### src/rtl/uart_rx_reader.sv
// UART 8N1 receiver: 2-flop synchronized line, centre-of-bit sampling,
// single-entry valid/ready output register with frame-error and overrun pulses.
module uart_rx_reader #(
    parameter int unsigned clk_mhz  = 50,
    parameter int unsigned boadrate = 9600
) (
    input  logic       clk,
    input  logic       rst,
    input  logic       rx,
    output logic       down_valid,
    input  logic       down_ready,
    output logic [7:0] down_data,
    output logic       busy,
    output logic       frame_err,
    output logic       overrun
);
    localparam int unsigned SCALE = clk_mhz * 1000 * 1000 / boadrate;
    localparam int unsigned HALF  = SCALE / 2;
    localparam int unsigned CW    = $clog2(SCALE);
    localparam logic [CW-1:0] SCALE_M1 = CW'(SCALE - 1);
    localparam logic [CW-1:0] HALF_M1  = CW'(HALF - 1);

    typedef enum logic [1:0] {IDLE, START, DATA, STOP} state_t;

    state_t        state;
    logic [CW-1:0] cnt;
    logic [2:0]    bit_idx;
    logic [7:0]    shift_reg;
    logic          rx_meta;
    logic          rx_s;
    logic          rx_d;

    assign busy = (state != IDLE);

    always_ff @(posedge clk) begin
        if (rst) begin
            state      <= IDLE;
            cnt        <= '0;
            bit_idx    <= '0;
            shift_reg  <= '0;
            rx_meta    <= 1'b1;
            rx_s       <= 1'b1;
            rx_d       <= 1'b1;
            down_valid <= 1'b0;
            down_data  <= '0;
            frame_err  <= 1'b0;
            overrun    <= 1'b0;
        end else begin
            rx_meta   <= rx;
            rx_s      <= rx_meta;
            rx_d      <= rx_s;
            frame_err <= 1'b0;
            overrun   <= 1'b0;

            // A delivery later in this block overrides this clear.
            if (down_valid && down_ready)
                down_valid <= 1'b0;

            case (state)
                IDLE: begin
                    if (rx_d && !rx_s) begin
                        cnt   <= HALF_M1;
                        state <= START;
                    end
                end
                START: begin
                    if (cnt == '0) begin
                        if (!rx_s) begin
                            cnt     <= SCALE_M1;
                            bit_idx <= '0;
                            state   <= DATA;
                        end else begin
                            state <= IDLE;
                        end
                    end else begin
                        cnt <= cnt - 1'b1;
                    end
                end
                DATA: begin
                    if (cnt == '0) begin
                        shift_reg[bit_idx] <= rx_s;
                        cnt                <= SCALE_M1;
                        bit_idx            <= bit_idx + 1'b1;
                        if (bit_idx == 3'd7)
                            state <= STOP;
                    end else begin
                        cnt <= cnt - 1'b1;
                    end
                end
                STOP: begin
                    if (cnt == '0) begin
                        state <= IDLE;
                        if (!rx_s) begin
                            frame_err <= 1'b1;
                        end else if (!down_valid || down_ready) begin
                            down_data  <= shift_reg;
                            down_valid <= 1'b1;
                        end else begin
                            overrun <= 1'b1;
                        end
                    end else begin
                        cnt <= cnt - 1'b1;
                    end
                end
                default: state <= IDLE;
            endcase
        end
    end
endmodule

### config.mk
export PLATFORM = ihp-sg13g2
export DESIGN_NAME = uart_rx_reader
export DESIGN_NICKNAME = d
export VERILOG_FILES = /design/src/rtl/uart_rx_reader.sv
export SDC_FILE = /design/constraint.sdc
export NUM_CORES = 1
export LEC_CHECK = 0
export CAP_MARGIN = 5
export CORE_MARGIN = 22
export CORE_UTILIZATION = 65
export DETAILED_ROUTE_END_ITERATION = 12
export DONT_BUFFER_PORTS = 1
export PLACE_DENSITY = 0.85
export SYNTH_ARGS = -nofsm -noshare
export SYNTH_HDL_FRONTEND = slang
export SYNTH_SLANG_ARGS = --single-unit
### constraint.sdc
create_clock -name clk -period 3.5 [get_ports clk]
set_input_delay 0.7 -clock clk [delete_from_list [all_inputs] [get_ports clk]]
set_output_delay 0.7 -clock clk [all_outputs]
set_load 0.05 [all_outputs]
==> results by group, run 1 <==
Outcome
  • Status: finished, final reports clean

Final layout
  • Proportion of layout cells with a drive suffix above 1: 0.0584
  • Nets: 297
  • Diode count: 0
  • Area grow syn2layout: 8.47%
  • Largest register FFs: 13
  • Fin util: 0.742

Worst hold path
  • Min-delay worst type: reg2reg

Clocking
  • Total CTS buffers: 9
  • Post-CTS setup buffer count: 0
  • Clk Latency, worst-skew pair: 0.23 ns
  • Clock transition at path regs: 0.04 ns
  • Clk buf depth: 2
  • Cts repair resizes: 0
  • Num Clock Sinks: 40
  • Clock root buffer master: buf_4
  • Clock tree from TritonCTS: built
  • H-Tree Level Count: 3
  • Cts hold-fix bufs: 0

Timing
  • Clk_skew: 0.0115 ns
  • Setup slack after layout: 1.71 ns
  • Actual slew at the worst max-slew pin: 0.648 ns
  • Pins over their fanout limit: 0
  • Tcrit/Tclk final: 0.510
  • Final hold vios: 0
  • RSZ-0062 raised after global routing: false
  • Minimum clock period: 1.79 ns
  • Final Slew Violations: 0
  • Slew margin rel.: 0.742
  • Number of setup violations in the final report: 0
  • Max Clock Freq: around 560 MHz
  • Setup_tns: 0 ns

Pwr
  • P_sw: 0.200 mW
  • Leakage power: 116 nW
  • Reg power frac: 0.665
  • Clock power frac: 0.202
  • Sw Ratio: 0.206
  • Logic pwr share: 0.133
  • Pint: approximately 0.77 mW
  • Worst VDD drop: 1.50 mV
  • PwrDens: 219 nW/um^2

Yosys
  • Avg Cell Area, Syn: about 17 um^2
  • Yosys cell types: 29
  • Synthesized area: 4070 um^2
  • Mapped Cells: roughly 250
  • Synth Register Bits: 40
  • Yosys warns: 1
  • Register area share after synthesis: 0.482

Floorplan
  • Tap Count: 0
  • Die footprint: 15200 um^2
  • Die W: roughly 120 um
  • Starting density of the core: 0.684
  • I/O pin count: 16
  • Die H: 123 um
  • # rows: 20
  • Core area: slightly below 6000 um^2

Setup path
  • Largest fanout on the critical path: 8
  • Setup slack, reg-to-reg: 1.71 ns
  • Setup crit end kind: flip-flop
  • Crit Path Class: reg2reg
  • Worst path arrival time: approximately 1.9 ns
  • CP max stage delay: around 0.6 ns
  • Slowest CP cell: nand4_1
  • Bufs and invs on worst path: 0
  • CP Data Required Time: 3.60 ns
  • Startpoint types: flip-flop
  • CP top delay family: simple AND/OR/NAND/NOR gates
  • Worst-path cell chain: or3_1, nor3_2, nand4_1, mux2_1, and2_1

Route
  • Wire length per cell: 23.0 um
  • DRC violations left: 0
  • Routed vias: 1844
  • Total Routed Length: between 6 and 7 mm
  • Metal2 wire length: 3.34 mm
  • Post-detailed-route count of antenna-violating nets: 0
  • 1st-pass router iterations: 4
  • Metal3 wire length: 3.08 mm
  • Metal4 WL post-DR: 278 um
  • Initial DRC count: 98
  • Mean number of vias per cell: 6.34
  • Uppermost routed layer: Metal4

Placed design
  • RD Place Congestion: between 0.4 and 0.5
  • DP Worst Slack: roughly 1.7 ns
  • Dpl hpwl: 5.00 mm
  • Port Buffer Count: 0

GRT
  • Global-route usage over all layers: 0.0645
  • Remaining Overflow, GRT: 0
  • Number of global-route vias before repair: 1840
  • Largest net degree at the start of global routing: 25
  • First-pass GRT wire length: between 10 and 15 mm
  • Initial antenna violation count: 0

Flow run
  • Max-cap viol count: 0
[power groups by stage]
stage               Clock, mW  Combinational (mW)  Sequential (mW)
finish                  0.196               0.129            0.643
global route            0.220               0.143            0.643
CTS                     0.201               0.125            0.642
detailed placement          0               0.125            0.650
global placement            0               0.124            0.649
floorplan                   0               0.112            0.647
[final cells by class]
type | count | area [um^2]
Multi-Input combinational cell | 175 | 1870
Timing Repair Buffer | 12 | 87.1
Tie cell | 40 | 290
Fill cell | 265 | 1540
Clock buffer | 9 | 131
Inverter | 15 | 81.6
Sequential cell | 40 | 1960
[worst register-to-register path, stage delays in order (launching register included)]
cell and delay (ns):
dfrbpq_1 0.21, or3_1 0.24, nor3_2 0.23, nand4_1 0.61, mux2_1 0.26, and2_1 0.10
[worst paths after layout]
path                 from           end  cells after the start
hold reg to reg   rx_meta          rx_s                      1
setup reg to reg   cnt[8]  down_data[5]                      5
hold / removal    rx_meta          rx_s                      1
setup / recovery   cnt[8]  down_data[5]                      5
[layout by cell type, fill, tap and decap left out, types with 7 or more instances in the layout]
cell / synthesis / routed
a21oi_1: 16 / 16
a221oi_1: 11 / 11
and2_1: 15 / 15
buf_1: 4 / 12
buf_4: 5 / 9
dfrbpq_1: 40 / 40
inv_1: 15 / 15
mux2_1: 16 / 16
nand2_1: 19 / 19
nand2b_1: 7 / 7
nand3_1: 10 / 10
nor2_1: 14 / 14
nor3_1: 11 / 11
nor4_1: 9 / 9
o21ai_1: 15 / 15
tiehi: 1 / 40
[logic make-up after synthesis]
logic type | share of synthesized area
AO/OA/AOI/OAI | 0.128
buffers and inverters | 0.0584
flip-flops | 0.482
multiplexers | 0.0713
other | 0.00178
AND/OR/NAND/NOR | 0.259
[per-stage QoR]
stage	power (mW)	hold slack, ns	cells	area, um^2
after CTS	0.969	0.290	291	4410
after floorplan	0.758	0.266	285	4350
after global routing	1.01	0.294	291	4410
final	0.967	0.287	291	4410
after detailed placement	0.775	0.273	282	4280
after global placement	0.774	0.269	282	4280
[metal layers]
metal   vias to the layer above  track usage
Metal1                      964            -
Metal2                      816        0.163
Metal3                       64        0.102
Metal4                        0            0
Metal5                        -            0
[Yosys cell counts (all sizes together)]
library cell	instances	area [um^2]
a21oi	16	145
nand3	10	90.7
or2	3	29.0
a22oi	4	43.4
tiehi	1	7.26
dfrbpq	40	1960
mux2	16	290
nand2b	7	63.5
nor2b	3	27.2
nor2	15	112
a221oi	11	160
nand2	19	138
nor3	14	149
and2	15	136
or4	4	59.9
buf	15	156
o21ai	15	136
inv	15	81.6
a21o	3	38.1
or3	4	50.8
nor4	11	142
nand4	5	54.4
No activity file was read; power rests on OpenSTA's default activity.
==> run 2: changes to the inputs <==
--- a/config.mk
+++ b/config.mk
@@ -7,10 +7,10 @@
 export LEC_CHECK = 0
 export CAP_MARGIN = 5
 export CORE_MARGIN = 22
-export CORE_UTILIZATION = 65
+export CORE_UTILIZATION = 56
 export DETAILED_ROUTE_END_ITERATION = 12
 export DONT_BUFFER_PORTS = 1
-export PLACE_DENSITY = 0.85
+export PLACE_DENSITY = 0.77
 export SYNTH_ARGS = -nofsm -noshare
 export SYNTH_HDL_FRONTEND = slang
 export SYNTH_SLANG_ARGS = --single-unit
==> constraint.sdc (replaced) <==
create_clock -name clk -period 1.6 [get_ports clk]
set_input_delay 0.32 -clock clk [delete_from_list [all_inputs] [get_ports clk]]
set_output_delay 0.32 -clock clk [all_outputs]
set_load 0.05 [all_outputs]
==> run 2 against run 1 <==
  * Worst hold slack lost 0.14 ns
  * Sequential power grew 120%
  * Combinational power grew 140%
  * Clock-buffer cell count is the same
  * Via count grew 1.3%
  * Worst setup slack lost 1.6 ns
  * Utilization shrank 10 points
  * Global-route usage shrank 0.40 points
  * Wire length grew 1.7%
  * Maximum frequency grew 21%
  * Sequential cell count is the same
  * Clock skew shrank 0.0090 ns
  * Critical endpoint is now cnt[6]
  * Largest cell class unchanged
  * Largest power group unchanged
==> results by group, run 2 (synthesis gave the netlist of run 1 again) <==
Outcome
  • Status: finished, final reports clean

Timing
  • Max Clock Freq: 676 MHz (+21%)
  • Minimum clock period: 1.48 ns (-0.308 ns)
  • Setup_tns: 0 ns (unchanged)
  • Final hold vios: 0 (unchanged)
  • Slew margin rel.: 0.850 (+0.109)
  • Final Slew Violations: 0 (unchanged)
  • Tcrit/Tclk final: 0.924 (+0.414)
  • Hold slack: 0.148 ns (-0.139 ns)
  • RSZ-0062 raised after global routing: false
  • Number of setup violations in the final report: 0 (unchanged)
  • Clk_skew: 0.00248 ns (-0.00903 ns)
  • Pins over their fanout limit: 0 (unchanged)
  • Actual slew at the worst max-slew pin: 0.375 ns (-0.272 ns)

Pwr
  • Leakage power: 181 nW (+55%)
  • Final Power: 2.12 mW (+120%)
  • PwrDens: 471 nW/um^2 (+120%)
  • Worst VDD drop: 4.35 mV (+190%)

Route
  • Mean number of vias per cell: 6.19 (-2.4%)
  • Wire length per cell: 22.6 um (-2.0%)
  • 1st-pass router iterations: 4 (unchanged)
  • Routed vias: 1868 (+1.3%)
  • DRC violations left: 0 (unchanged)
  • Initial DRC count: 92 (-6.1%)
  • Post-detailed-route count of antenna-violating nets: 0 (unchanged)
  • Total Routed Length: 6.82 mm (+1.7%)

Setup path
  • Slowest CP cell: or3_1
  • Setup crit end kind: flip-flop
  • Crit Path Class: reg2reg
  • R2R depth: 6 (+1)
  • Worst path arrival time: 1.57 ns (-0.32 ns)
  • Startpoint types: flip-flop
  • Largest fanout on the critical path: 7 (-1)
  • Setup slack, reg-to-reg: 0.12 ns (-1.59 ns)
  • CP Data Required Time: 1.69 ns (-1.91 ns)
  • Worst r2r src: cnt[8]
  • R2R Path End: cnt[6]
  • CP max stage delay: 0.26 ns (-0.35 ns)
  • Worst-path cell chain: or3_1, or3_1, o21ai_1, buf_2, a22oi_1, o21ai_1

Final layout
  • Commonest non-fill, non-tap cells in the layout: dfrbpq_1 (40), tiehi (40), buf_1 (20), nand2_1 (19)
  • Largest register FFs: 13 (unchanged)
  • Final std cell area, no fill: 4500 um^2 (+2.0%)
  • Nets: 308 (+3.7%)
  • Area grow syn2layout: 10.7%
  • Diode count: 0 (unchanged)
  • Fin util: 0.637 (-0.104)
  • Proportion of layout cells with a drive suffix above 1: 0.0695 (+0.0111)

GRT
  • Global-route usage over all layers: 0.0604 (-0.00404)
  • Largest net degree at the start of global routing: 25 (unchanged)
  • Initial antenna violation count: 0 (unchanged)
  • Remaining Overflow, GRT: 0 (unchanged)
  • Number of global-route vias before repair: 1888 (+2.6%)
  • First-pass GRT wire length: 11.0 mm (-1.0%)

Clocking
  • H-Tree Level Count: 3 (unchanged)
  • Clock root buffer master: buf_4
  • Total CTS buffers: 9 (unchanged)
  • Clk Latency, worst-skew pair: 0.22 ns (about the same)
  • Cts hold-fix bufs: 0 (unchanged)
  • Num Clock Sinks: 40 (unchanged)
  • Clk buf depth: 2 (unchanged)
  • Clock transition at path regs: 0.04 ns (about the same)
  • Clock tree from TritonCTS: built

Placed design
  • Dpl hpwl: 5.24 mm (+4.8%)
  • Port Buffer Count: 0 (unchanged)
  • Dpl cell area: 4370 um^2 (+2.0%)
  • RD Place Congestion: 0.465 (-6.1%)

Flow run
  • Max-cap viol count: 0 (unchanged)

Worst hold path
  • Worst hold path depth: 1 (unchanged)
  • Hold Crit Endpoint: cnt[2]
  • Min-delay worst type: in2reg
  • HP Start: rst

Floorplan
  • Die footprint: 16700 um^2 (+10%)
  • # rows: 22 (+10%)
  • I/O pin count: 16 (unchanged)
  • Starting density of the core: 0.576 (-0.108)
  • Die H: 129 um (+5.0%)
  • Tap Count: 0 (unchanged)
  • Die W: 129 um (+5.0%)
  • Core area: 7070 um^2 (+19%)
-- run 2: per-stage QoR --
| stage | setup slack [ns] | std cells |
|---|---|---|
| after floorplan | 0.403 | 285 |
| after detailed placement | 0.146 | 293 |
| after global routing | 0.0191 | 302 |
| after CTS | 0.0460 | 302 |
| after global placement | 0.160 | 293 |
| final | 0.122 | 302 |
-- run 2: report_power, final --
part	switching, mW	internal (mW)	total (mW)
clock network	0.207	0.206	0.413
logic	0.200	0.104	0.304
registers	0.0236	1.38	1.41
-- run 2: layout make-up --
type | instances | area [um^2]
inverters | 15 | 81.6
flip-flops and latches | 40 | 1960
clock buffers | 9 | 131
repair buffers | 23 | 172
fillers | 355 | 2560
multi-input cells | 175 | 1870
tie cells | 40 | 290
-- run 2: per-layer routing --
layer	vias up	GRT usage	share of wire	wire length, um
Metal1	983	-	-	-
Metal2	826	0.165	0.55	3780
Metal3	59	0.0848	0.40	2750
Metal4	0	0.00290	0.041	279
Metal5	-	0	0	0
-- run 2: worst max path at each step --
stage,from,to,depth (start not counted)
after floorplan,cnt[8],shift_reg[4],6
after global placement,cnt[8],cnt[9],6
after detailed placement,cnt[8],cnt[6],6
after CTS,state[0],busy,4
after global routing,cnt[8],cnt[6],6
final,cnt[8],cnt[6],6
-- run 2: critical path: cells and delay by family (launching register included) --
kind,cells,cell delay [ns]
AND/OR/NAND/NOR,2,0.51
flip-flops,1,0.21
AO/OA/AOI/OAI,3,0.46
buffers and inverters,1,0.18
-- run 2: timing repair --
item	4_1_cts	5_1_grt
endpoints found under the setup margin	0	1
gates resized for setup	0	1
setup buffers	0	0
==> run 3: changes to the inputs <==
--- a/config.mk
+++ b/config.mk
@@ -10,7 +10,9 @@
 export CORE_UTILIZATION = 56
 export DETAILED_ROUTE_END_ITERATION = 12
 export DONT_BUFFER_PORTS = 1
+export MAX_ROUTING_LAYER = Metal4
 export PLACE_DENSITY = 0.77
+export RECOVER_POWER = 50
 export SYNTH_ARGS = -nofsm -noshare
 export SYNTH_HDL_FRONTEND = slang
 export SYNTH_SLANG_ARGS = --single-unit
==> run 3 against run 2 <==
  * First-iteration DRC count grew 13%
  * Utilization decreased by 0.21 points
  * Sequential share of layout area is 0.14 points higher
  * Final cell count did not move
  * Clock power is essentially flat
  * Largest power group unchanged
  * Highest routed layer unchanged
==> results by group, run 3 (synthesis gave the netlist of run 1 again) <==
Setup path
  • R2R Path End: cnt[6]
  • Worst path depth: 6 (unchanged)
  • Setup slack, reg-to-reg: 0.14 ns (+0.02 ns)
  • Worst path arrival time: 1.55 ns (-0.02 ns)
  • Worst-path cell chain: or3_1, or3_1, o21ai_1, buf_2, a22oi_1, o21ai_1
  • CP Data Required Time: 1.69 ns (about the same)
  • Slowest CP cell: or3_1
  • CP top delay family: simple AND/OR/NAND/NOR gates
  • Crit path from: cnt[8]
  • Largest fanout on the critical path: 7 (unchanged)
  • Bufs and invs on worst path: 1 (unchanged)
  • Worst r2r src: cnt[8]
  • Startpoint types: flip-flop
  • Worst setup path endpoint: cnt[6]
  • Setup crit end kind: flip-flop
  • Crit Path Class: reg2reg
  • R2R depth: 6 (unchanged)
  • CP max stage delay: 0.25 ns (about the same)

Final layout
  • Nets: 308 (unchanged)
  • Fillers: 357 (+0.56%)
  • Area grow syn2layout: 10.3%
  • Largest register FFs: 13 (unchanged)
  • Final std cell area, no fill: 4490 um^2 (-0.32%)
  • Commonest non-fill, non-tap cells in the layout: dfrbpq_1 (40), tiehi (40), buf_1 (20), nand2_1 (19)
  • Reg area: 1960 um^2 (unchanged)
  • Fin cells: 302 (unchanged)
  • Diode count: 0 (unchanged)
  • Fin util: 0.635 (-0.00206)
  • Proportion of layout cells with a drive suffix above 1: 0.0629 (-0.00662)
  • Multi-input gate area: 1850 um^2 (-0.78%)

Clocking
  • Total CTS buffers: 9 (unchanged)
  • Post-CTS setup buffer count: 0 (unchanged)
  • Clock root buffer master: buf_4
  • Clk Latency, worst-skew pair: 0.22 ns (about the same)
  • Clock tree from TritonCTS: built
  • H-Tree Level Count: 3 (unchanged)
  • Num Clock Sinks: 40 (unchanged)
  • Clock transition at path regs: 0.04 ns (about the same)
  • Clk buf depth: 2 (unchanged)
  • Cts hold-fix bufs: 0 (unchanged)

Timing
  • Clk_skew: 0.00294 ns (+0.000460 ns)
  • Pins over their fanout limit: 0 (unchanged)
  • Tcrit/Tclk final: 0.913 (-0.0112)
  • Final Slew Violations: 0 (unchanged)
  • Actual slew at the worst max-slew pin: 0.388 ns (+0.0133 ns)
  • Max Clock Freq: 685 MHz (+1.2%)
  • Minimum clock period: 1.46 ns (-0.0179 ns)
  • Setup_tns: 0 ns (unchanged)
  • RSZ-0062 raised after global routing: false
  • Slew margin rel.: 0.845 (-0.00531)
  • Final hold vios: 0 (unchanged)
  • Hold slack: 0.145 ns (-0.00301 ns)
  • Number of setup violations in the final report: 0 (unchanged)

GRT
  • Number of global-route vias before repair: 1889 (+0.053%)
  • Remaining Overflow, GRT: 0 (unchanged)
  • Initial antenna violation count: 0 (unchanged)
  • First-pass GRT wire length: 11.1 mm (+0.53%)
  • Largest net degree at the start of global routing: 25 (unchanged)
  • Global-route usage over all layers: 0.0844 (+0.0240)

Pwr
  • P_sw: 0.430 mW (-0.26%)
  • Logic pwr share: 0.141 (-0.002)
  • Leakage power: 181 nW (+0.32%)
  • Pint: 1.69 mW (-0.15%)
  • Sw Ratio: 0.203 (about the same)
  • Reg power frac: 0.663 (about the same)
  • PwrDens: 472 nW/um^2 (+0.15%)
  • Worst VDD drop: 4.21 mV (-3.2%)
  • Clock power frac: 0.196 (about the same)

Floorplan
  • Die W: 129 um (unchanged)
  • # rows: 22 (unchanged)
  • Die footprint: 16700 um^2 (unchanged)
  • Die H: 129 um (unchanged)
  • I/O pin count: 16 (unchanged)
  • Tap Count: 0 (unchanged)
  • Starting density of the core: 0.576 (unchanged)
  • Core area: 7070 um^2 (unchanged)

Worst hold path
  • Worst hold path depth: 1 (unchanged)
  • Min-delay worst type: in2reg

Placed design
  • RD Place Congestion: 0.568 (+22%)
  • Port Buffer Count: 0 (unchanged)
  • Dpl cell area: 4370 um^2 (unchanged)
  • Dpl hpwl: 5.24 mm (unchanged)
  • Dpl cells: 293 (unchanged)

Outcome
  • Status: finished, final reports clean

Route
  • Initial DRC count: 104 (+13%)
  • Mean number of vias per cell: 6.23 (+0.64%)
  • Post-detailed-route count of antenna-violating nets: 0 (unchanged)
  • DRC violations left: 0 (unchanged)
  • 1st-pass router iterations: 4 (unchanged)
  • Total Routed Length: 6.85 mm (+0.47%)
  • Routed vias: 1880 (+0.64%)
  • Wire length per cell: 22.7 um (+0.47%)

Flow run
  • Max-cap viol count: 0 (unchanged)
-- run 3: per-stage QoR --
stage / total power [mW] / setup WS, ns
after detailed placement: 1.72 / 0.146
final: 2.12 / 0.140
after global routing: 2.21 / 0.0410
after floorplan: 1.66 / 0.403
after global placement: 1.71 / 0.160
after CTS: 2.13 / 0.0460
-- run 3: how the worst min path moves through the flow --
stage / start / to / slack (ns)
2_1_floorplan: rx_meta / rx_s / 0.27
3_3_place_gp: rx_meta / rx_s / 0.27
3_5_place_dp: rx_meta / rx_s / 0.27
4_1_cts: rst / cnt[2] / 0.15
5_1_grt: rst / cnt[2] / 0.13
6_report: rst / cnt[2] / 0.15
-- run 3: repair_timing --
action                                 CTS  global route
resized for setup                        0             1
setup endpoints to repair                0             1
endpoints found under the hold margin    0             0
-- run 3: final cells by class --
| type | count | share of cell area |
|---|---|---|
| clock buffers | 9 | 0.0291 |
| flip-flops and latches | 40 | 0.437 |
| inverters | 15 | 0.0182 |
| repair buffers | 23 | 0.0384 |
| tie cells | 40 | 0.0647 |
| multi-input cells | 175 | 0.413 |
-- run 3: metal layers --
metal / global-route usage / wire, um / vias to the layer above
Metal5: - / 0 / -
Metal2: 0.166 / 3720 / 825
Metal3: 0.0841 / 2770 / 71
Metal1: - / - / 984
Metal4: 0.00290 / 356 / 0
-- run 3: power by group through the flow --
stage               Combinational, mW  Sequential (mW)  Clock, mW
finish                          0.299             1.41      0.415
global route                    0.332             1.41      0.466
CTS                             0.297             1.41      0.430
detailed placement              0.295             1.42          0
global placement                0.293             1.42          0
floorplan                       0.244             1.41          0
-- run 3: worst register-to-register path, stage by stage (launching register included) --
cell	delay, ns
dfrbpq_1	0.21
or3_1	0.24
or3_1	0.25
o21ai_1	0.25
buf_2	0.18
a22oi_1	0.09
o21ai_1	0.12
